This run uses the ASAP7 PDK with modified .lib files. The gates' delay, capacitance and power values were changed, so the results differ from those of the original ASAP7. The other PDK files (.lef, .gds, wire RC) are unchanged.

**src/rtl/collision_detect_if.sv**
```systemverilog
// rtl/collision_detect_if.sv - Compute_collide/Break handshake between ball tracker and collision processor
interface collision_detect_if;
   logic        Compute_collide;
   logic        Break;
   logic [31:0] ball_velocity;
   logic [16:0] ball_angle;
   logic [31:0] new_ball_velocity;
   logic [16:0] new_ball_angle;

   modport master (
      output Compute_collide, ball_velocity, ball_angle,
      input  Break, new_ball_velocity, new_ball_angle
   );

   modport slave (
      input  Compute_collide, ball_velocity, ball_angle,
      output Break, new_ball_velocity, new_ball_angle
   );
endinterface

```
**src/rtl/collision_detect.sv**
```systemverilog
// rtl/collision_detect.sv - ball motion tracker and collision request initiator
module collision_detect #(
   parameter int POS_W       = 10,
   parameter int FIELD_W     = 640,
   parameter int FIELD_H     = 480,
   parameter int X_INIT      = 320,
   parameter int Y_INIT      = 240,
   parameter int HIT_R       = 8,
   parameter int ACK_TIMEOUT = 16,
   parameter int COOLDOWN    = 4
) (
   input  logic              clk,
   input  logic              rst_n,
   input  logic              start,
   input  logic [31:0]       init_velocity,
   input  logic [16:0]       init_angle,
   input  logic              step,
   input  logic [POS_W-1:0]  paddle_x,
   input  logic [POS_W-1:0]  paddle_y,
   collision_detect_if.master cif,
   output logic [POS_W-1:0]  ball_x,
   output logic [POS_W-1:0]  ball_y,
   output logic              ball_stopped,
   output logic              out_of_bounds,
   output logic              ack_err
);

   localparam int SW = POS_W + 2;
   localparam int TW = $clog2(ACK_TIMEOUT + 1);
   localparam int CW = (COOLDOWN > 0) ? $clog2(COOLDOWN + 1) : 1;
   localparam logic signed [SW-1:0] X_MAX    = SW'(FIELD_W - 1);
   localparam logic signed [SW-1:0] Y_MAX    = SW'(FIELD_H - 1);
   localparam logic [TW-1:0]        TMO_LAST = TW'(ACK_TIMEOUT - 1);
   localparam logic [CW-1:0]        COOL_LD  = CW'(COOLDOWN);
   localparam logic [POS_W:0]       HIT_LIM  = (POS_W+1)'(HIT_R);

   typedef enum logic [2:0] {IDLE, MOVE, CHECK, REQ, STOPPED} state_t;

   state_t           state_q, state_d;
   logic [POS_W-1:0] x_q, x_d, y_q, y_d;
   logic [31:0]      vel_q, vel_d;
   logic [16:0]      ang_q, ang_d;
   logic             oob_q, oob_d, aerr_q, aerr_d;
   logic [CW-1:0]    cool_q, cool_d;
   logic [TW-1:0]    tmo_q, tmo_d;

   logic signed [SW-1:0] mag_x, mag_y, nx, ny;
   logic signed [POS_W:0] dx, dy;
   logic [POS_W:0]       adx, ady;
   logic                 hit;

   // Both sign-magnitude components zero: the ball has nowhere to go.
   function automatic logic is_still(input logic [31:0] v);
      return (v[30:16] == 15'd0) && (v[14:0] == 15'd0);
   endfunction

   always_comb begin
      mag_x = $signed({2'b00, vel_q[16 +: POS_W]});
      mag_y = $signed({2'b00, vel_q[0 +: POS_W]});
      nx    = $signed({2'b00, x_q}) + (vel_q[31] ? -mag_x : mag_x);
      ny    = $signed({2'b00, y_q}) + (vel_q[15] ? -mag_y : mag_y);
      dx    = $signed({1'b0, x_q}) - $signed({1'b0, paddle_x});
      dy    = $signed({1'b0, y_q}) - $signed({1'b0, paddle_y});
      adx   = dx[POS_W] ? $unsigned(-dx) : $unsigned(dx);
      ady   = dy[POS_W] ? $unsigned(-dy) : $unsigned(dy);
      hit   = (adx <= HIT_LIM) && (ady <= HIT_LIM);
   end

   always_comb begin
      state_d = state_q;
      x_d     = x_q;
      y_d     = y_q;
      vel_d   = vel_q;
      ang_d   = ang_q;
      oob_d   = oob_q;
      aerr_d  = aerr_q;
      cool_d  = cool_q;
      tmo_d   = tmo_q;
      if (start) begin
         x_d     = POS_W'(X_INIT);
         y_d     = POS_W'(Y_INIT);
         vel_d   = init_velocity;
         ang_d   = init_angle;
         oob_d   = 1'b0;
         aerr_d  = 1'b0;
         cool_d  = '0;
         tmo_d   = '0;
         state_d = is_still(init_velocity) ? STOPPED : MOVE;
      end else begin
         case (state_q)
            MOVE: if (step) begin
               if (ny[SW-1]) begin
                  y_d       = '0;
                  vel_d[15] = ~vel_q[15];
               end else if (ny > Y_MAX) begin
                  y_d       = Y_MAX[POS_W-1:0];
                  vel_d[15] = ~vel_q[15];
               end else begin
                  y_d = ny[POS_W-1:0];
               end
               if (nx[SW-1] || nx > X_MAX) begin
                  x_d     = nx[SW-1] ? '0 : X_MAX[POS_W-1:0];
                  oob_d   = 1'b1;
                  state_d = STOPPED;
               end else begin
                  x_d = nx[POS_W-1:0];
                  if (cool_q != '0) cool_d = cool_q - 1'b1;
                  else              state_d = CHECK;
               end
            end
            CHECK: begin
               tmo_d   = '0;
               state_d = hit ? REQ : MOVE;
            end
            // Steps landing here are dropped; position waits for the handshake.
            REQ: begin
               if (cif.Break) begin
                  vel_d   = cif.new_ball_velocity;
                  ang_d   = cif.new_ball_angle;
                  cool_d  = COOL_LD;
                  tmo_d   = '0;
                  state_d = is_still(cif.new_ball_velocity) ? STOPPED : MOVE;
               end else if (tmo_q == TMO_LAST) begin
                  aerr_d  = 1'b1;
                  cool_d  = COOL_LD;
                  tmo_d   = '0;
                  state_d = MOVE;
               end else begin
                  tmo_d = tmo_q + 1'b1;
               end
            end
            IDLE, STOPPED: ;
            default: state_d = IDLE;
         endcase
      end
   end

   always_ff @(posedge clk) begin
      if (!rst_n) begin
         state_q <= IDLE;
         x_q     <= POS_W'(X_INIT);
         y_q     <= POS_W'(Y_INIT);
         vel_q   <= '0;
         ang_q   <= '0;
         oob_q   <= 1'b0;
         aerr_q  <= 1'b0;
         cool_q  <= '0;
         tmo_q   <= '0;
      end else begin
         state_q <= state_d;
         x_q     <= x_d;
         y_q     <= y_d;
         vel_q   <= vel_d;
         ang_q   <= ang_d;
         oob_q   <= oob_d;
         aerr_q  <= aerr_d;
         cool_q  <= cool_d;
         tmo_q   <= tmo_d;
      end
   end

   assign cif.Compute_collide = (state_q == REQ);
   assign cif.ball_velocity   = vel_q;
   assign cif.ball_angle      = ang_q;
   assign ball_x              = x_q;
   assign ball_y              = y_q;
   assign ball_stopped        = (state_q == STOPPED);
   assign out_of_bounds       = oob_q;
   assign ack_err             = aerr_q;

endmodule

```
**src/flat_wrapper.sv**
```systemverilog
// flat-port wrapper written by rule: the top's interface ports become plain ports
module collision_detect_flat 
#(
   parameter int POS_W       = 10,
   parameter int FIELD_W     = 640,
   parameter int FIELD_H     = 480,
   parameter int X_INIT      = 320,
   parameter int Y_INIT      = 240,
   parameter int HIT_R       = 8,
   parameter int ACK_TIMEOUT = 16,
   parameter int COOLDOWN    = 4
)
  (clk, rst_n, start, init_velocity, init_angle, step, paddle_x, paddle_y, ball_x, ball_y, ball_stopped, out_of_bounds, ack_err, cif_Compute_collide, cif_ball_velocity, cif_ball_angle, cif_Break, cif_new_ball_velocity, cif_new_ball_angle);
  collision_detect_if cif_i ();
  input  logic clk;
  input  logic rst_n;
  input  logic start;
  input  logic [31:0] init_velocity;
  input  logic [16:0] init_angle;
  input  logic step;
  input  logic [POS_W-1:0] paddle_x;
  input  logic [POS_W-1:0] paddle_y;
  output logic [POS_W-1:0] ball_x;
  output logic [POS_W-1:0] ball_y;
  output logic ball_stopped;
  output logic out_of_bounds;
  output logic ack_err;
  output wire logic [$bits(cif_i.Compute_collide)-1:0] cif_Compute_collide;
  output wire logic [$bits(cif_i.ball_velocity)-1:0] cif_ball_velocity;
  output wire logic [$bits(cif_i.ball_angle)-1:0] cif_ball_angle;
  input wire logic [$bits(cif_i.Break)-1:0] cif_Break;
  input wire logic [$bits(cif_i.new_ball_velocity)-1:0] cif_new_ball_velocity;
  input wire logic [$bits(cif_i.new_ball_angle)-1:0] cif_new_ball_angle;
  assign cif_Compute_collide = cif_i.Compute_collide;
  assign cif_ball_velocity = cif_i.ball_velocity;
  assign cif_ball_angle = cif_i.ball_angle;
  assign cif_i.Break = cif_Break;
  assign cif_i.new_ball_velocity = cif_new_ball_velocity;
  assign cif_i.new_ball_angle = cif_new_ball_angle;
  collision_detect #(.POS_W(POS_W), .FIELD_W(FIELD_W), .FIELD_H(FIELD_H), .X_INIT(X_INIT), .Y_INIT(Y_INIT), .HIT_R(HIT_R), .ACK_TIMEOUT(ACK_TIMEOUT), .COOLDOWN(COOLDOWN)) u_core (.clk(clk), .rst_n(rst_n), .start(start), .init_velocity(init_velocity), .init_angle(init_angle), .step(step), .paddle_x(paddle_x), .paddle_y(paddle_y), .cif(cif_i), .ball_x(ball_x), .ball_y(ball_y), .ball_stopped(ball_stopped), .out_of_bounds(out_of_bounds), .ack_err(ack_err));
endmodule
```
**config.mk**
```make
export PLATFORM = asap7
export DESIGN_NAME = collision_detect_flat
export DESIGN_NICKNAME = d
export VERILOG_FILES = /design/src/rtl/collision_detect_if.sv /design/src/rtl/collision_detect.sv /design/src/flat_wrapper.sv
export SDC_FILE = /design/constraint.sdc
export NUM_CORES = 1
export LEC_CHECK = 0
export BC_NLDM_LIB_FILES = /design/modified/asap7sc7p5t_AO_RVT_FF_nldm_211120.lib /design/modified/asap7sc7p5t_INVBUF_RVT_FF_nldm_220122.lib /design/modified/asap7sc7p5t_OA_RVT_FF_nldm_211120.lib /design/modified/asap7sc7p5t_SIMPLE_RVT_FF_nldm_211120.lib /design/modified/asap7sc7p5t_SEQ_RVT_FF_nldm_220123.lib
export BUFFER_PORTS_ARGS = -buffer_cell BUFx2_ASAP7_75t_R
export CAP_MARGIN = 20
export CORE_AREA = 1 1 19.1 19.3
export CORNER = BC
export DETAILED_ROUTE_END_ITERATION = 7
export DIE_AREA = 0 0 20.1 20.3
export MAX_ROUTING_LAYER = M5
export PLACE_DENSITY = 0.62
export SLEW_MARGIN = 40
export SYNTH_ARGS = -nofsm -noshare
export SYNTH_HDL_FRONTEND = slang
export SYNTH_SLANG_ARGS = --single-unit
```
**constraint.sdc**
```tcl
# times in ps, capacitances in fF
create_clock -name clk -period 520 [get_ports clk]
set_input_delay 104 -clock clk [delete_from_list [all_inputs] [get_ports clk]]
set_output_delay 104 -clock clk [all_outputs]
set_load 1 [all_outputs]
```
**asap7_excerpts/config.mk**
```make
# Excerpt of asap7/config.mk
# A value set with ?= is a default, which the design's own settings replace.
export DONT_USE_CELLS          = *x1p*_ASAP7* *xp*_ASAP7*
export DONT_USE_CELLS          += SDF* ICG*
export IO_PLACER_H             ?= M4
export IO_PLACER_V             ?= M5
export PLACE_DENSITY ?= 0.60
export MIN_ROUTING_LAYER       ?= M2
export MIN_CLK_ROUTING_LAYER   ?= M4
export MAX_ROUTING_LAYER       ?= M7
```
**asap7_excerpts/tech.lef**
```lef
# Excerpt of asap7/lef/asap7_tech_1x_201209.lef
LAYER M1
  TYPE ROUTING ;
  DIRECTION VERTICAL ;
  PITCH 0.036 ;
  WIDTH 0.018 ;
END M1
LAYER M2
  TYPE ROUTING ;
  DIRECTION HORIZONTAL ;
  WIDTH 0.018 ;
  PITCH 0.045 0.036 ;
END M2
LAYER M3
  TYPE ROUTING ;
  DIRECTION VERTICAL ;
  PITCH 0.036 ;
  WIDTH 0.018 ;
END M3
LAYER M4
  TYPE ROUTING ;
  DIRECTION HORIZONTAL ;
  PITCH 0.048 ;
  WIDTH 0.024 ;
END M4
LAYER M5
  TYPE ROUTING ;
  DIRECTION VERTICAL ;
  PITCH 0.048 ;
  WIDTH 0.024 ;
END M5
LAYER M6
  TYPE ROUTING ;
  DIRECTION HORIZONTAL ;
  PITCH 0.064 ;
  WIDTH 0.032 ;
END M6
LAYER M7
  TYPE ROUTING ;
  DIRECTION VERTICAL ;
  PITCH 0.064 ;
  WIDTH 0.032 ;
  TYPE ROUTING ;
  DIRECTION VERTICAL ;
END M7
# Excerpt of asap7/lef/asap7sc7p5t_28_R_1x_220121a.lef
SITE asap7sc7p5t
  CLASS CORE ;
  SIZE 0.054 BY 0.270 ;
END asap7sc7p5t
```
**asap7_excerpts/setRC.tcl**
```tcl
# Excerpt of asap7/setRC.tcl
# Resistance in kohm and capacitance in fF, per um of wire. Final timing uses extracted values instead.
set_layer_rc -layer M2 -resistance 4.62311E-02 -capacitance 1.84542E-01
set_layer_rc -layer M3 -resistance 3.63251E-02 -capacitance 1.53955E-01
set_layer_rc -layer M4 -resistance 2.03083E-02 -capacitance 1.89434E-01
set_layer_rc -layer M5 -resistance 1.93005E-02 -capacitance 1.71593E-01
set_layer_rc -layer M6 -resistance 1.18619E-02 -capacitance 1.76146E-01
set_layer_rc -layer M7 -resistance 1.25311E-02 -capacitance 1.47030E-01
set_wire_rc -signal -resistance 3.23151E-02 -capacitance 1.73323E-01
set_wire_rc -clock -resistance 5.13971E-02 -capacitance 1.44549E-01
```
**asap7_excerpts/modified/cells.lib**
```liberty
/* Modified .lib (not the original ASAP7 values) */
/* An excerpt, not the whole library; the values are the modified ones that the flow read. Cells:
   for some kinds of gate, the type with the most total area after synthesis of the first run. Some
   cells of the worst setup path after layout of the first run are included. Delay tables are given
   for some arcs of that path, cut to the rows and columns near its slews and loads. Where several
   tables fit an arc's edges, the slowest sets its delay; tables that set no delay on this path are
   left out. The other tables are samples, cut to their first index points. All files have the units
   and conditions of the first. Other cells, attributes and tables are omitted. */
/* /design/modified/asap7sc7p5t_AO_RVT_FF_nldm_211120.lib (modified) */
library (asap7sc7p5t_AO_RVT_FF_nldm_211120) {
  delay_model : table_lookup;
  capacitive_load_unit (1,ff);
  leakage_power_unit : "1pW";
  time_unit : "1ps";
  voltage_unit : "1V";
  nom_voltage : 0.77;
  lu_table_template (delay_template_7x7_x1) {
    variable_1 : input_net_transition;
    variable_2 : total_output_net_capacitance;
  }
  cell (AO21x1_ASAP7_75t_R) {
    area : 0.08748;
    leakage_power () {
      value : 57.4106;
    }
    pin (Y) {
      direction : output;
      function : "(A1 * A2) + (B)";
    }
    pin (A1) {
      direction : input;
      capacitance : 0.551807;
    }
    pin (A2) {
      direction : input;
      capacitance : 0.564414;
    }
    pin (B) {
      direction : input;
      capacitance : 0.564672;
    }
  }
  cell (AO221x1_ASAP7_75t_R) {
    area : 0.1458;
    pin (Y) {
      direction : output;
      function : "(A1 * A2) + (B1 * B2) + (C)";
      timing () {
        related_pin : "B1";
        timing_sense : positive_unate;
        timing_type : combinational;
        when : "(A1 * !A2 * B2 * !C)";
        cell_rise (delay_template_7x7_x1) {
          index_1 ("5, 10");
          index_2 ("0.72, 1.44");
          values ( \
            "13.7209, 15.8312", \
            "14.816, 16.9194" \
          );
        }
      }
    }
    pin (A1) {
      direction : input;
      capacitance : 0.466714;
    }
    pin (A2) {
      direction : input;
      capacitance : 0.436289;
    }
    pin (B1) {
      direction : input;
      capacitance : 0.507687;
    }
    pin (B2) {
      direction : input;
      capacitance : 0.478452;
    }
    pin (C) {
      direction : input;
      capacitance : 0.475627;
    }
  }
}
/* /design/modified/asap7sc7p5t_INVBUF_RVT_FF_nldm_220122.lib (modified) */
library (asap7sc7p5t_INVBUF_RVT_FF_nldm_211120) {
  lu_table_template (delay_template_7x7_x1) {
    variable_1 : input_net_transition;
    variable_2 : total_output_net_capacitance;
  }
  cell (BUFx2_ASAP7_75t_R) {
    area : 0.0729;
    leakage_power () {
      value : 58.2757;
    }
    pin (Y) {
      direction : output;
      function : "A";
      timing () {
        related_pin : "A";
        timing_sense : positive_unate;
        timing_type : combinational;
        cell_rise (delay_template_7x7_x1) {
          index_1 ("5, 10, 20");
          index_2 ("1.44, 2.88");
          values ( \
            "12.9613, 15.2973", \
            "14.5188, 16.8487", \
            "17.2788, 19.5942" \
          );
        }
      }
    }
    pin (A) {
      direction : input;
      capacitance : 0.507797;
    }
  }
  cell (INVx1_ASAP7_75t_R) {
    area : 0.04374;
    leakage_power () {
      value : 11.7418;
    }
    pin (Y) {
      direction : output;
      function : "!A";
      timing () {
        related_pin : "A";
        timing_sense : negative_unate;
        timing_type : combinational;
        cell_rise (delay_template_7x7_x1) {
          index_1 ("5, 10");
          index_2 ("0.72, 1.44");
          values ( \
            "6.74396, 9.30826", \
            "8.66312, 11.4919" \
          );
        }
      }
    }
    pin (A) {
      direction : input;
      capacitance : 0.765762;
    }
  }
}
/* /design/modified/asap7sc7p5t_OA_RVT_FF_nldm_211120.lib (modified) */
library (asap7sc7p5t_OA_RVT_FF_nldm_211120) {
  lu_table_template (delay_template_7x7_x1) {
    variable_1 : input_net_transition;
    variable_2 : total_output_net_capacitance;
  }
  power_lut_template (power_template_7x7_x1) {
    variable_1 : input_transition_time;
    variable_2 : total_output_net_capacitance;
  }
  cell (OA211x2_ASAP7_75t_R) {
    area : 0.11664;
    leakage_power () {
      value : 46.1454;
    }
    pin (Y) {
      direction : output;
      function : "(A1 * B * C) + (A2 * B * C)";
      timing () {
        related_pin : "C";
        timing_sense : positive_unate;
        timing_type : combinational;
        when : "(A1 * !A2 * B)";
        cell_rise (delay_template_7x7_x1) {
          index_1 ("5, 10");
          index_2 ("1.44, 2.88");
          values ( \
            "16.5505, 18.9132", \
            "17.1915, 19.5538" \
          );
        }
      }
      internal_power () {
        related_pin : "C";
        when : "(!A1 * A2 * B)";
        rise_power (power_template_7x7_x1) {
          index_1 ("5, 10, 20");
          index_2 ("1.44, 2.88");
          values ( \
            "0.217684, 0.223375", \
            "0.215665, 0.221163", \
            "0.21316, 0.217805" \
          );
        }
      }
    }
    pin (A1) {
      direction : input;
      capacitance : 0.487049;
    }
    pin (A2) {
      direction : input;
      capacitance : 0.513377;
    }
    pin (B) {
      direction : input;
      capacitance : 0.393315;
    }
    pin (C) {
      direction : input;
      capacitance : 0.402535;
    }
  }
}
/* /design/modified/asap7sc7p5t_SIMPLE_RVT_FF_nldm_211120.lib (modified) */
library (asap7sc7p5t_SIMPLE_RVT_FF_nldm_250407) {
  lu_table_template (delay_template_7x7) {
    variable_1 : input_net_transition;
    variable_2 : total_output_net_capacitance;
  }
  power_lut_template (power_template_7x7) {
    variable_1 : input_transition_time;
    variable_2 : total_output_net_capacitance;
  }
  cell (AND2x2_ASAP7_75t_R) {
    area : 0.08748;
    cell_leakage_power : 45.6947;
    leakage_power () {
      value : 45.6947;
    }
    pin (Y) {
      direction : output;
      function : "(A * B)";
      timing () {
        related_pin : "B";
        timing_sense : positive_unate;
        timing_type : combinational;
        cell_fall (delay_template_7x7) {
          index_1 ("20, 40");
          index_2 ("1.44, 2.88");
          values ( \
            "23.6497, 26.4571", \
            "29.7103, 32.6952" \
          );
        }
      }
      internal_power () {
        related_pin : "B";
        rise_power (power_template_7x7) {
          index_1 ("5, 10");
          index_2 ("1.44, 2.88");
          values ( \
            "0.375358, 0.387893", \
            "0.369682, 0.380639" \
          );
        }
      }
    }
    pin (A) {
      direction : input;
      capacitance : 0.689943;
    }
    pin (B) {
      direction : input;
      capacitance : 0.703953;
    }
  }
  cell (FAx1_ASAP7_75t_R) {
    area : 0.20412;
    pin (CON) {
      direction : output;
      function : "(!A * !B) + (!A * !CI) + (!B * !CI)";
    }
    pin (SN) {
      direction : output;
      function : "(A * B * !CI) + (A * !B * CI) + (!A * B * CI) + (!A * !B * !CI)";
      timing () {
        related_pin : "CI";
        timing_sense : positive_unate;
        timing_type : combinational;
        when : "(!A * B)";
        cell_fall (delay_template_7x7) {
          index_1 ("5, 10");
          index_2 ("0.72, 1.44, 2.88");
          values ( \
            "23.8887, 32.2002, 48.5958", \
            "25.1506, 33.5092, 49.9615" \
          );
        }
      }
    }
    pin (A) {
      direction : input;
      capacitance : 1.75722;
    }
    pin (B) {
      direction : input;
      capacitance : 1.9281;
    }
    pin (CI) {
      direction : input;
      capacitance : 1.42011;
    }
  }
  cell (MAJx2_ASAP7_75t_R) {
    area : 0.13122;
    cell_leakage_power : 64.8677;
    leakage_power () {
      value : 64.8677;
    }
    pin (Y) {
      direction : output;
      function : "(A * B) + (A * C) + (B * C)";
    }
    pin (A) {
      direction : input;
      capacitance : 0.567677;
    }
    pin (B) {
      direction : input;
      capacitance : 1.0756;
    }
    pin (C) {
      direction : input;
      capacitance : 0.926272;
    }
  }
  cell (NAND2x1_ASAP7_75t_R) {
    area : 0.08748;
    cell_leakage_power : 46.7346;
    leakage_power () {
      value : 46.7346;
    }
    pin (Y) {
      direction : output;
      function : "(!A) + (!B)";
      timing () {
        related_pin : "B";
        timing_sense : negative_unate;
        timing_type : combinational;
        cell_rise (delay_template_7x7) {
          index_1 ("10, 20");
          index_2 ("1.44, 2.88");
          values ( \
            "9.71806, 13.6124", \
            "12.5832, 16.9195" \
          );
        }
      }
    }
    pin (A) {
      direction : input;
      capacitance : 1.02503;
    }
    pin (B) {
      direction : input;
      capacitance : 1.02652;
    }
  }
  cell (NOR2x1_ASAP7_75t_R) {
    area : 0.08748;
    cell_leakage_power : 27.5237;
    leakage_power () {
      value : 27.5237;
    }
    pin (Y) {
      direction : output;
      function : "(!A * !B)";
      timing () {
        related_pin : "A";
        timing_sense : negative_unate;
        timing_type : combinational;
        cell_rise (delay_template_7x7) {
          index_1 ("5, 10");
          index_2 ("0.72, 1.44");
          values ( \
            "7.48223, 9.5654", \
            "8.8262, 10.9759" \
          );
        }
      }
    }
    pin (A) {
      direction : input;
      capacitance : 1.31822;
    }
    pin (B) {
      direction : input;
      capacitance : 1.33607;
    }
  }
  cell (OR3x1_ASAP7_75t_R) {
    area : 0.08748;
    cell_leakage_power : 42.956;
    leakage_power () {
      value : 42.956;
    }
    pin (Y) {
      direction : output;
      function : "(A) + (B) + (C)";
    }
    pin (A) {
      direction : input;
      capacitance : 0.699454;
    }
    pin (B) {
      direction : input;
      capacitance : 0.65611;
    }
    pin (C) {
      direction : input;
      capacitance : 0.691507;
    }
  }
  cell (OR4x1_ASAP7_75t_R) {
    area : 0.10206;
    pin (Y) {
      direction : output;
      function : "(A) + (B) + (C) + (D)";
      timing () {
        related_pin : "C";
        timing_sense : positive_unate;
        timing_type : combinational;
        cell_fall (delay_template_7x7) {
          index_1 ("20, 40");
          index_2 ("1.44, 2.88");
          values ( \
            "47.6376, 54.9852", \
            "52.4478, 59.8875" \
          );
        }
      }
    }
    pin (A) {
      direction : input;
      capacitance : 0.702915;
    }
    pin (B) {
      direction : input;
      capacitance : 0.6566;
    }
    pin (C) {
      direction : input;
      capacitance : 0.655197;
    }
    pin (D) {
      direction : input;
      capacitance : 0.674574;
    }
  }
  cell (TIELOx1_ASAP7_75t_R) {
    area : 0.04374;
    cell_leakage_power : 0.56683;
    leakage_power () {
      value : 0.56683;
    }
    pin (L) {
      direction : output;
      function : "0";
    }
  }
  cell (XNOR2x2_ASAP7_75t_R) {
    area : 0.16038;
    cell_leakage_power : 83.3571;
    leakage_power () {
      value : 83.3571;
    }
    pin (Y) {
      direction : output;
      function : "(A * B) + (!A * !B)";
      timing () {
        related_pin : "A";
        timing_sense : negative_unate;
        timing_type : combinational;
        when : "!B";
        cell_fall (delay_template_7x7) {
          index_1 ("40, 80");
          index_2 ("2.88, 5.76");
          values ( \
            "49.699, 55.8879", \
            "56.1891, 62.3966" \
          );
        }
      }
    }
    pin (A) {
      direction : input;
      capacitance : 1.19046;
    }
    pin (B) {
      direction : input;
      capacitance : 1.11577;
    }
  }
}
/* /design/modified/asap7sc7p5t_SEQ_RVT_FF_nldm_220123.lib (modified) */
library (asap7sc7p5t_SEQ_RVT_FF_nldm_220123) {
  lu_table_template (delay_template_7x7) {
    variable_1 : input_net_transition;
    variable_2 : total_output_net_capacitance;
  }
  power_lut_template (passive_power_template_7x1) {
    variable_1 : input_transition_time;
  }
  cell (DFFHQNx1_ASAP7_75t_R) {
    area : 0.2916;
    leakage_power () {
      value : 54.2513;
    }
    pin (QN) {
      direction : output;
      function : "IQN";
      timing () {
        related_pin : "CLK";
        timing_sense : non_unate;
        timing_type : rising_edge;
        cell_rise (delay_template_7x7) {
          index_1 ("20, 40, 80");
          index_2 ("5.76, 11.52");
          values ( \
            "71.4097, 91.8346", \
            "76.1571, 96.5818", \
            "82.3346, 102.746" \
          );
        }
      }
    }
    pin (CLK) {
      direction : input;
      capacitance : 0.54811;
      internal_power () {
        when : "(!D * !QN)";
        fall_power (passive_power_template_7x1) {
          index_1 ("5, 10");
          values ( \
            "0.613148, 0.608199" \
          );
        }
      }
    }
    pin (D) {
      direction : input;
      capacitance : 0.652417;
    }
    ff (IQN,IQNN) {
      clocked_on : "CLK";
      next_state : "!D";
    }
  }
}
```
# results with the modified .lib
Use of the excerpt's cells after synthesis of the first run
{"cell_type": "DFFHQNx1", "count": 81, "area_um2": 23.620}
{"cell_type": "OA211x2", "count": 70, "area_um2": 8.165}
{"cell_type": "AND2x2", "count": 91, "area_um2": 7.961}
{"cell_type": "AO21x1", "count": 82, "area_um2": 7.173}
{"cell_type": "XNOR2x2", "count": 42, "area_um2": 6.736}
{"cell_type": "OR3x1", "count": 69, "area_um2": 6.036}
{"cell_type": "BUFx2", "count": 69, "area_um2": 5.030}
{"cell_type": "INVx1", "count": 101, "area_um2": 4.418}
{"cell_type": "NAND2x1", "count": 39, "area_um2": 3.412}
{"cell_type": "NOR2x1", "count": 28, "area_um2": 2.449}
{"cell_type": "OR4x1", "count": 23, "area_um2": 2.347}
{"cell_type": "MAJx2", "count": 15, "area_um2": 1.968}
{"cell_type": "AO221x1", "count": 12, "area_um2": 1.750}
{"cell_type": "FAx1", "count": 8, "area_um2": 1.633}
{"cell_type": "TIELOx1", "count": 1, "area_um2": 0.044}
{"cell_type": "types not in the excerpt (40)", "count": 248, "area_um2": 30.603}
{"cell_type": "total", "count": 979, "area_um2": 113.345}

Worst setup path after layout of the first run, arc by arc
Extracted parasitics: loads include the wires, and delays are computed at the effective capacitance, not at the whole load.
{"block": "layout_launch", "kind": "register -> register", "launch_clk_at_ps": 49.1}
{"cell_type": "DFFHQNx1", "arc": "CLK->QN", "edges": "rise->rise", "wire_delay_in_ps": 0.0, "in_slew_ps": 22.5, "fanout": 8, "load_cap_fF": 8.30, "cell_delay_ps": 80.6, "out_arrival_ps": 129.7}
{"cell_type": "XNOR2x2", "arc": "A->Y", "edges": "rise->fall", "wire_delay_in_ps": 0.6, "in_slew_ps": 74.8, "fanout": 3, "load_cap_fF": 3.72, "cell_delay_ps": 57.0, "out_arrival_ps": 187.3}
{"cell_type": "OR4x1", "arc": "C->Y", "edges": "fall->fall", "wire_delay_in_ps": 0.4, "in_slew_ps": 23.1, "fanout": 2, "load_cap_fF": 1.86, "cell_delay_ps": 50.5, "out_arrival_ps": 238.2}
{"cell_type": "AND2x2", "arc": "B->Y", "edges": "fall->fall", "wire_delay_in_ps": 0.2, "in_slew_ps": 25.2, "fanout": 1, "load_cap_fF": 1.50, "cell_delay_ps": 25.3, "out_arrival_ps": 263.7}
{"cell_type": "FAx1", "arc": "CI->SN", "edges": "fall->fall", "wire_delay_in_ps": 0.0, "in_slew_ps": 9.7, "fanout": 2, "load_cap_fF": 1.51, "cell_delay_ps": 34.0, "out_arrival_ps": 297.8}
{"cell_type": "OR3x1", "arc": "A->Y", "edges": "fall->fall", "wire_delay_in_ps": 0.1, "in_slew_ps": 34.3, "fanout": 4, "load_cap_fF": 4.10, "cell_delay_ps": 55.0, "out_arrival_ps": 353.0}
{"cell_type": "OR3x1", "arc": "C->Y", "edges": "fall->fall", "wire_delay_in_ps": 0.3, "in_slew_ps": 41.1, "fanout": 1, "load_cap_fF": 1.15, "cell_delay_ps": 41.4, "out_arrival_ps": 394.7}
{"cell_type": "NAND2x1", "arc": "B->Y", "edges": "fall->rise", "wire_delay_in_ps": 0.1, "in_slew_ps": 17.5, "fanout": 2, "load_cap_fF": 2.41, "cell_delay_ps": 14.7, "out_arrival_ps": 409.5}
{"cell_type": "AND5x1", "arc": "C->Y", "edges": "rise->rise", "wire_delay_in_ps": 0.1, "in_slew_ps": 24.4, "fanout": 1, "load_cap_fF": 0.51, "cell_delay_ps": 38.5, "out_arrival_ps": 448.1}
{"cell_type": "OA211x2", "arc": "A1->Y", "edges": "rise->rise", "wire_delay_in_ps": 0.0, "in_slew_ps": 14.0, "fanout": 1, "load_cap_fF": 0.86, "cell_delay_ps": 17.0, "out_arrival_ps": 465.1}
{"cell_type": "AO221x1", "arc": "B1->Y", "edges": "rise->rise", "wire_delay_in_ps": 0.1, "in_slew_ps": 6.8, "fanout": 1, "load_cap_fF": 0.46, "cell_delay_ps": 13.3, "out_arrival_ps": 478.5}
{"cell_type": "OA211x2", "arc": "C->Y", "edges": "rise->rise", "wire_delay_in_ps": 0.0, "in_slew_ps": 7.0, "fanout": 1, "load_cap_fF": 0.73, "cell_delay_ps": 15.6, "out_arrival_ps": 494.2}
{"block": "layout_capture", "arrival_time_ps": 494.3, "t_required_ps": 559.8, "path_slack_ps": 65.5}

# results with the modified .lib
==> metrics.txt, run 1 <==
Pre-antenna DRT Iters 4; IO Port Bufs 194; CTS Buffer Depth 2; TritonCTS Buffers 9; critical path class reg -> reg; post-DP HPWL 2.36 mm; Util after Layout 39.2%; MaxCap Viol Count 0; largest family of logic cells by synthesized area compound AO/OA/AOI/OAI gates; worst path required time 560 ps; non-filler cells, final 1256; Pwr Total 720 uW; post-synthesis compound-gate area fraction 30.4%; area leader, netlist DFFHQNx1; endpoints failing hold 0; global-route usage over all layers 11.1%; max_slew headroom 43.5%; DR WL M4 349 um; Crit Path Max Fanout 8; syn nets 1110; Setup Fix Bufs, Post-CTS 0; Boundary Pins 196; Netlist cell types 55; CTS root buf BUFx4; Sink Count 81; WL final 2.91 mm; Nets 1248; XOR/XNOR Fraction of Synth Area 7.80%; Critical Path Sink Type flip-flop; die width 20.1 um; Placed Cells 1240; FF-to-FF setup slack 65 ps; Die Y 20.3 um; Async S/R FF share, synth 0%; ANT cells 0; RSZ-0062 raised after global routing no; setup TNS 0 ps; via count 9215; Clock transition at path regs 23 ps; largest net degree at the start of global routing 100; die area 408 sq um; Simple-Gate Fraction of Synth Area 28.3%; GP Congestion 0.638; sequential-to-total area share from yosys stat 20.8%; Avg Cell Area, Syn 0.116 sq um; hold slack 48.2 ps; share of the synthesized area in the top cell type 20.8%; CTS tree built; ranking of synthesized cells by area DFFHQNx1 21%, OA211x2 7.2%, AND2x2 7.0%; first-pass GRT wire length 4.46 mm; wire per inst 2.32 um; clock skew 3.26 ps; H-tree levels 3; hold_buf cts 0; fin crit period 455 ps; grt total ovfl 0; row cnt 67; Syn. warnings 1; CTS resizes 0; Mapped Area 113 sq um; type of the worst min-delay path reg -> reg; Final Setup Violations 0; Startpoint Class flip-flop; share of cells above drive strength 1 48.6%; number of global-route vias before repair 8636; status completed; Initial Util 34.7%; M3 routed WL 1.33 mm; power density over the cells 5630 mW/mm^2; crit share post-route 87.4%; Core ar. 326 sq um; Max VDD drop 1.43 mV; synthesis-to-finish area growth 12.8%; fmax 2200 MHz; remaining routing DRC violations 0; Main synth FF type DFFHQNx1; Yosys reg bits 81; post-route ant nets 0; Worst-Margin Slew 181 ps; crit path DAT 494 ps; vias per cell 7.34; Lkg Pwr 45.3 nW; Initial DRC Count 326; fin. max-slew vios 0; Clock Latency Late Sink 49 ps; WL M2 1.17 mm; Syn Inst Count 979; adder-cell share of the synthesized area 3.18%
## worst max-delay path, stage by stage (launching register included)
cell and delay [ps]:
DFFHQNx1 81, XNOR2x2 57, OR4x1 50, AND2x2 25, FAx1 34, OR3x1 55
OR3x1 41, NAND2x1 15, AND5x1 38, OA211x2 17, AO221x1 13, OA211x2 16
## area by class of cell
cell class	count	area, sq um
Tie cell	1	0.0437
Timing Repair Buffer	204	15.1
Multi-Input combinational cell	716	79.0
Clock buffer	10	1.02
Sequential cell	81	23.6
Fill cell	1682	198
Tap cell	134	3.91
Inverter	104	4.69
Clock inverter	6	0.510
## logic make-up after synthesis
logic type                 count (synthesis)
buffers and inverters                    181
other                                      1
AOI/OAI and AO/OA                        295
DFF                                       81
adders and majority gates                 23
xor gates and xnor gates                  55
and+or+nand+nor                          343
## cells in the mapped netlist, types with 2 or more instances
cell type / n
AND2x2: 91
AND3x1: 25
AND4x1: 20
AND5x1: 4
AO211x2: 3
AO21x1: 82
AO21x2: 2
AO221x1: 12
AO22x1: 4
AO31x2: 6
AO32x1: 10
AOI211x1: 7
AOI21x1: 12
AOI22x1: 5
BUFx2: 69
BUFx3: 2
BUFx4f: 2
BUFx6f: 2
DFFHQNx1: 81
FAx1: 8
INVx1: 101
INVx2: 2
MAJx2: 15
NAND2x1: 39
NAND3x1: 7
NOR2x1: 28
NOR3x1: 3
OA211x2: 70
OA21x2: 42
OA221x2: 2
OA22x2: 3
OA31x2: 4
OAI21x1: 23
OAI22x1: 5
OR2x2: 20
OR3x1: 69
OR4x1: 23
OR5x1: 7
XNOR2x2: 42
XOR2x2: 12
## cell usage in the layout, fill, tap and decap left out, types with 3 or more instances in the layout
master and count:
BUFx2 194, INVx1 100, AND2x2 91, AO21x1 82, DFFHQNx1 81, OA211x2 70
OR3x1 69, XNOR2x2 42, OA21x2 42, NAND2x1 39, NOR2x1 28, AND3x1 25
OR4x1 23, OAI21x1 23, OR2x2 20, AND4x1 20, MAJx2 15, AO221x1 12
AOI21x1 12, XOR2x2 12, AO32x1 10, BUFx4 10, BUFx3 9, FAx1 8
NAND3x1 7, OR5x1 7, AOI211x1 7, AO31x2 6, AOI22x1 5, OAI22x1 5
AO22x1 4, OA31x2 4, AND5x1 4, AO211x2 3, OA22x2 3, NOR3x1 3
INVx2 3, INVx4 3
## power by group
part           switching [mW]  internal, mW  total, mW
sequential             0.0164         0.210      0.226
clock                  0.0958        0.0602      0.156
combinational           0.180         0.158      0.338
total                   0.292         0.428      0.720
## path summary, 6_finish.rpt
kind | from | cells past startpoint | end
worst min register to register | u_core.ack_err | 1 | u_core.ack_err
worst min-delay path | u_core.ack_err | 1 | u_core.ack_err
worst max-delay path | u_core.ball_y[3] | 11 | u_core.state_q[1]
worst max register to register | u_core.ball_y[3] | 11 | u_core.state_q[1]
## metrics by stage
step	setup WS, ps	area (sq um)
after global routing	53.8	128
final	65.5	128
after CTS	66.7	128
after detailed placement	31.5	126
after floorplan	43.3	113
after global placement	33.3	126
## registers in the layout, indices dropped and copies added, names as in the netlist
name and cells:
u_core.cif.ball_velocity 32, u_core.cif.ball_angle 17, u_core.ball_x 10, u_core.ball_y 9, u_core.tmo_q 5, u_core.cool_q 3
u_core.state_q 3, u_core.ack_err 1, u_core.out_of_bounds 1
## metal layers
layer	share of wire (%)	vias up	GRT usage, %
M4	12	75	4.15
M3	46	549	16.6
M1	-	3721	-
M5	2.3	0	1.70
M2	40	4870	19.1
M6	0	0	-
M7	0	-	-
No activity file was read; power rests on OpenSTA's default activity.
==> run 2, diff against run 1 <==
--- a/config.mk
+++ b/config.mk
@@ -12,8 +12,8 @@
 export CORNER = BC
 export DETAILED_ROUTE_END_ITERATION = 7
 export DIE_AREA = 0 0 20.1 20.3
+export HOLD_SLACK_MARGIN = 5.0
 export MAX_ROUTING_LAYER = M5
-export PLACE_DENSITY = 0.62
 export SLEW_MARGIN = 40
 export SYNTH_ARGS = -nofsm -noshare
 export SYNTH_HDL_FRONTEND = slang
# results with the modified .lib
==> run 2 against run 1 <==
  * Via count increased by 1.5%
  * Non-clock buffer count increased by 1
  * Total power down 0.60%
  * Sequential share of layout area is the same
  * Clock-buffer cell count down 1
  * Worst setup slack got worse by 1.2 ps
  * Flip-flop and latch count unchanged
  * Global-route usage about the same
==> metrics.txt, run 2 (same netlist as run 1, synthesis figures left out) <==
power density over the cells 5600 mW/mm^2 (was 5630 mW/mm^2); fmax 2190 MHz (was 2200 MHz); setup TNS 0 ps (unchanged); type of the worst min-delay path reg -> reg (unchanged); number of fillers in the final layout 1677 (was 1682); CTS root buf BUFx4 (unchanged); Slowest cell on crit path DFFHQNx1 (unchanged); first-pass GRT wire length 4.47 mm (was 4.46 mm); die width 20.1 um (unchanged); Worst-Margin Slew 182 ps (was 181 ps); synthesis-to-finish area growth 12.8% (unchanged); Die Y 20.3 um (unchanged); worst path required time 561 ps (was 560 ps); ANT cells 0 (unchanged); H-tree levels 3 (unchanged); remaining routing DRC violations 0 (unchanged); max FFs per register 32 (unchanged); Initial Util 34.7% (unchanged); GP Congestion 0.629 (was 0.638); sequential cell area 23.6 sq um (unchanged); share of cells above drive strength 1 48.6% (unchanged); Sink Count 81 (unchanged); status completed (unchanged); Setup Fix Bufs, Post-CTS 0 (unchanged); via count 9349 (was 9215); R2R cell count 11 (unchanged); IO Port Bufs 194 (unchanged); fin. max-slew vios 0 (unchanged); Worst Hold Launch u_core.ack_err (unchanged); post-DP HPWL 2.36 mm (about the same); DP Worst Slack 29.4 ps (was 31.5 ps); max_slew headroom 43.2% (was 43.5%); endpoints failing hold 0 (unchanged); crit-path max cell delay 82 ps (was 81 ps); Boundary Pins 196 (unchanged); row cnt 67 (unchanged); first element of the critical path u_core.ball_y[3] (unchanged); Core ar. 326 sq um (unchanged); TritonCTS Buffers 9 (unchanged); fin area 128 sq um (unchanged); RSZ-0062 raised after global routing no (unchanged); crit path DAT 497 ps (was 494 ps); area of the multi-input gates 79.0 sq um (unchanged); Clock transition at path regs 22 ps (was 23 ps); critical path class reg -> reg (unchanged); Pre-antenna DRT Iters 4 (unchanged); CP Cell Sequence XNOR2x2 > OR4x1 > AND2x2 > FAx1 > OR3x1 > OR3x1 > NAND2x1 > AND5x1 > OA211x2 > AO221x1 > OA211x2 (unchanged); clock skew 3.79 ps (was 3.26 ps); fin crit period 456 ps (was 455 ps); crit share post-route 87.6% (was 87.4%); Nets 1249 (was 1248); CTS Buffer Depth 2 (unchanged); CTS tree built (unchanged); Final Worst Setup Slack 64.3 ps (was 65.5 ps); dpl cell area 126 sq um (about the same); wire per inst 2.35 um (was 2.32 um); grt total ovfl 0 (unchanged); vias per cell 7.44 (was 7.34); Crit Path Max Fanout 8 (unchanged); MaxCap Viol Count 0 (unchanged); Initial DRC Count 246 (was 326); WL final 2.96 mm (was 2.91 mm); commonest non-fill, non-tap cells in the layout 194 x BUFx2, 100 x INVx1, 91 x AND2x2 (unchanged); Startpoint Class flip-flop (unchanged); post-route ant nets 0 (unchanged); most common cell after layout, fill and taps aside BUFx2 (unchanged); number of global-route vias before repair 8619 (was 8636); largest net degree at the start of global routing 100 (unchanged); Critical R2R Launch u_core.ball_y[3] (unchanged); die area 408 sq um (unchanged); hold_buf cts 0 (unchanged); Clock Latency Late Sink 49 ps (about the same); Lkg Pwr 45.3 nW (about the same); CTS resizes 0 (unchanged); global-route usage over all layers 11.1% (about the same); Max VDD drop 1.45 mV (was 1.43 mV); Critical Path Sink Type flip-flop (unchanged); WHS Path Cells 1 (unchanged); Final Setup Violations 0 (unchanged)
run 2: cell types whose count changed in the layout (fill, tap and decap cells not counted):
cell and delta:
BUFx3 +1, BUFx4 -1, INVx4 -1, INVx5 +1
run 2: power by group:
group	internal, mW	switching (mW)	leakage (nW)
logic	0.158	0.180	40.1
registers	0.210	0.0160	4.64
clock network	0.0557	0.0959	0.600
total	0.424	0.292	45.3
run 2: worst max-delay path: cells and delay by family, from the launching register on:
family          cells  cell delay, ps
simple gates        6             225
compound gates      3              46
fa+ha+maj           1              34
xor+xnor            1              58
flops               1              82
run 2: layout make-up:
type,instances,share of cell area (%)
Tie cell,1,0.0342
Multi-Input combinational cell,716,61.8
Inverter,104,3.67
Clock inverter,6,0.411
Tap cell,134,3.06
Clock buffer,9,0.719
Sequential cell,81,18.5
Timing Repair Buffer,205,11.9
run 2: worst paths after layout:
path	end	slack, ps
worst min-delay path	u_core.ack_err	47
worst min register to register	u_core.ack_err	47
worst max register to register	u_core.state_q[1]	64
worst max-delay path	u_core.state_q[1]	64
run 2: stage by stage:
stage	hold slack [ps]	power [mW]	util, %	cells
floorplan	41.5	0.510	-	979
global placement	46.2	0.571	38.7	1241
finish	46.7	0.716	39.2	1256
global route	48.8	0.742	39.2	1256
detailed placement	46.3	0.572	38.7	1241
CTS	46.5	0.719	39.2	1256
run 2: routing by layer:
layer  track usage [%]  vias up  wire (um)
M4                4.34       70        343
M7                   -        -          0
M2                20.4     5043       1260
M6                   -        0          0
M5                1.54        0         65
M1                   -     3722          -
M3                15.5      514       1280
==> run 3, diff against run 2 <==
--- a/config.mk
+++ b/config.mk
@@ -10,6 +10,7 @@
 export CAP_MARGIN = 20
 export CORE_AREA = 1 1 19.1 19.3
 export CORNER = BC
+export CTS_BUF_LIST = BUFx16f_ASAP7_75t_R
 export DETAILED_ROUTE_END_ITERATION = 7
 export DIE_AREA = 0 0 20.1 20.3
 export HOLD_SLACK_MARGIN = 5.0
# results with the modified .lib
==> run 3 against run 2 <==
  * Cell count stayed put
  * Maximum frequency increased by 0.97%
  * Total power rose by 20%
  * First-iteration DRC count increased by 2.0%
  * Clock power rose by 94%
  * Largest cell class unchanged
==> metrics.txt, run 3 (same netlist as run 1, synthesis figures left out) <==
first-pass GRT wire length 4.47 mm (about the same); Worst-Margin Slew 173 ps (was 182 ps); Boundary Pins 196 (unchanged); hold_buf cts 0 (unchanged); RSZ-0062 raised after global routing no (unchanged); setup TNS 0 ps (unchanged); Sink Count 81 (unchanged); most common cell after layout, fill and taps aside BUFx2 (unchanged); ANT cells 0 (unchanged); Setup Fix Bufs, Post-CTS 0 (unchanged); IO Port Bufs 194 (unchanged); hold slack 46.6 ps (was 46.7 ps); non-filler cells, final 1256 (unchanged); endpoints failing hold 0 (unchanged); Worst Hold Launch u_core.ack_err (unchanged); Lkg Pwr 46.8 nW (was 45.3 nW); die width 20.1 um (unchanged); Util after Layout 39.8% (was 39.2%); Final Setup Violations 0 (unchanged); via count 9333 (was 9349); WHS Path Cells 1 (unchanged); Critical Path Sink Type flip-flop (unchanged); commonest non-fill, non-tap cells in the layout 194 x BUFx2, 100 x INVx1, 91 x AND2x2 (unchanged); Startpoint Class flip-flop (unchanged); grt total ovfl 0 (unchanged); wire per inst 2.35 um (unchanged); status completed (unchanged); Initial Util 34.7% (unchanged); crit share post-route 86.8% (was 87.6%); vias per cell 7.43 (was 7.44); CTS tree built (unchanged); Critical R2R Launch u_core.cif.ball_velocity[16] (was u_core.ball_y[3]); H-tree levels 3 (unchanged); CTS resizes 0 (unchanged); number of global-route vias before repair 8630 (was 8619); GP Congestion 0.629 (unchanged); die area 408 sq um (unchanged); Core ar. 326 sq um (unchanged); post-route ant nets 0 (unchanged); fmax 2220 MHz (was 2190 MHz); MaxCap Viol Count 0 (unchanged); global-route usage over all layers 11.1% (about the same); number of fillers in the final layout 1663 (was 1677); critical path class reg -> reg (unchanged); worst path required time 551 ps (was 561 ps); R2R cell count 13 (was 11); fin. max-slew vios 0 (unchanged); Max VDD drop 2.25 mV (was 1.45 mV); Nets 1249 (unchanged); post-DP HPWL 2.36 mm (unchanged); Initial DRC Count 251 (was 246); area of the multi-input gates 79.0 sq um (unchanged); fin crit period 451 ps (was 456 ps); share of cells above drive strength 1 48.6% (unchanged); TritonCTS Buffers 9 (unchanged); max FFs per register 32 (unchanged); synthesis-to-finish area growth 14.5% (was 12.8%); row cnt 67 (unchanged); type of the worst min-delay path reg -> reg (unchanged); max_slew headroom 45.9% (was 43.2%); sequential cell area 23.6 sq um (unchanged); power density over the cells 6640 mW/mm^2 (was 5600 mW/mm^2); CTS root buf BUFx16f (was BUFx4); largest net degree at the start of global routing 100 (unchanged); FF-to-FF setup slack 69 ps (was 64 ps); Placed Cells 1241 (unchanged); Die Y 20.3 um (unchanged); clock skew 3.61 ps (was 3.79 ps); Hold Path Sink u_core.ack_err (unchanged); crit path DAT 482 ps (was 497 ps); WL final 2.96 mm (unchanged); Pre-antenna DRT Iters 3 (was 4); Clock transition at path regs 10 ps (was 22 ps); CTS Buffer Depth 2 (unchanged); Clock Latency Late Sink 38 ps (was 49 ps); Worst R2R End u_core.ball_x[5] (was u_core.state_q[1]); Crit Path Max Fanout 8 (unchanged); remaining routing DRC violations 0 (unchanged)
==> run 3: cell types whose count changed in the layout (fill, tap and decap cells not counted) <==
| cell | previous run | this run |
|---|---|---|
| BUFx16f | 0 | 9 |
| BUFx4 | 9 | 0 |
==> run 3: worst max-delay path by stage <==
| stage | to | from |
|---|---|---|
| floorplan | u_core.state_q[1] | paddle_y[3] |
| global placement | u_core.state_q[1] | paddle_y[3] |
| detailed placement | u_core.state_q[1] | paddle_y[3] |
| CTS | u_core.state_q[1] | u_core.ball_y[3] |
| global route | u_core.state_q[1] | u_core.ball_y[3] |
| finish | u_core.ball_x[5] | u_core.cif.ball_velocity[16] |
==> run 3: cell type report <==
type | count | area share (%)
clock buffer | 9 | 2.22
clock inverter | 6 | 0.404
inverter | 104 | 3.62
multi-input combinational | 716 | 60.8
sequential | 81 | 18.2
tap | 134 | 3.01
tie | 1 | 0.0337
timing repair buffer | 205 | 11.7
==> run 3: per-layer routing <==
layer / track usage, % / share of wire, % / up-vias / routed length, um
M7: - / 0 / - / 0
M1: - / - / 3722 / -
M2: 20.3 / 43 / 5050 / 1270
M6: - / 0 / 0 / 0
M3: 15.6 / 44 / 489 / 1290
M4: 4.40 / 11 / 72 / 334
M5: 1.51 / 2.2 / 0 / 64
==> run 3: per-stage QoR <==
stage               power, mW  area (sq um)  setup slack (ps)
detailed placement      0.572           126              29.4
global placement        0.571           126              34.1
finish                  0.862           130              68.7
global route            0.888           130              54.4
CTS                     0.865           130              67.0
floorplan               0.510           113              43.3
==> run 3: critical path, stage by stage (launching register included) <==
cell and delay [ps]:
DFFHQNx1 75, NOR2x1 17, XNOR2x2 38, FAx1 17, FAx1 27, INVx1 15, MAJx2 22, MAJx2 17
AO221x1 28, AND5x1 29, OR4x2 65, AND2x4 30, OR4x1 41, AND4x2 20
==> run 3: report_power, final <==
part / internal (mW) / leakage, nW / total [mW] / switching, mW
clock network: 0.183 / 2.11 / 0.295 / 0.112
logic: 0.159 / 40.1 / 0.338 / 0.180
registers: 0.212 / 4.64 / 0.228 / 0.0159
total: 0.554 / 46.8 / 0.862 / 0.308
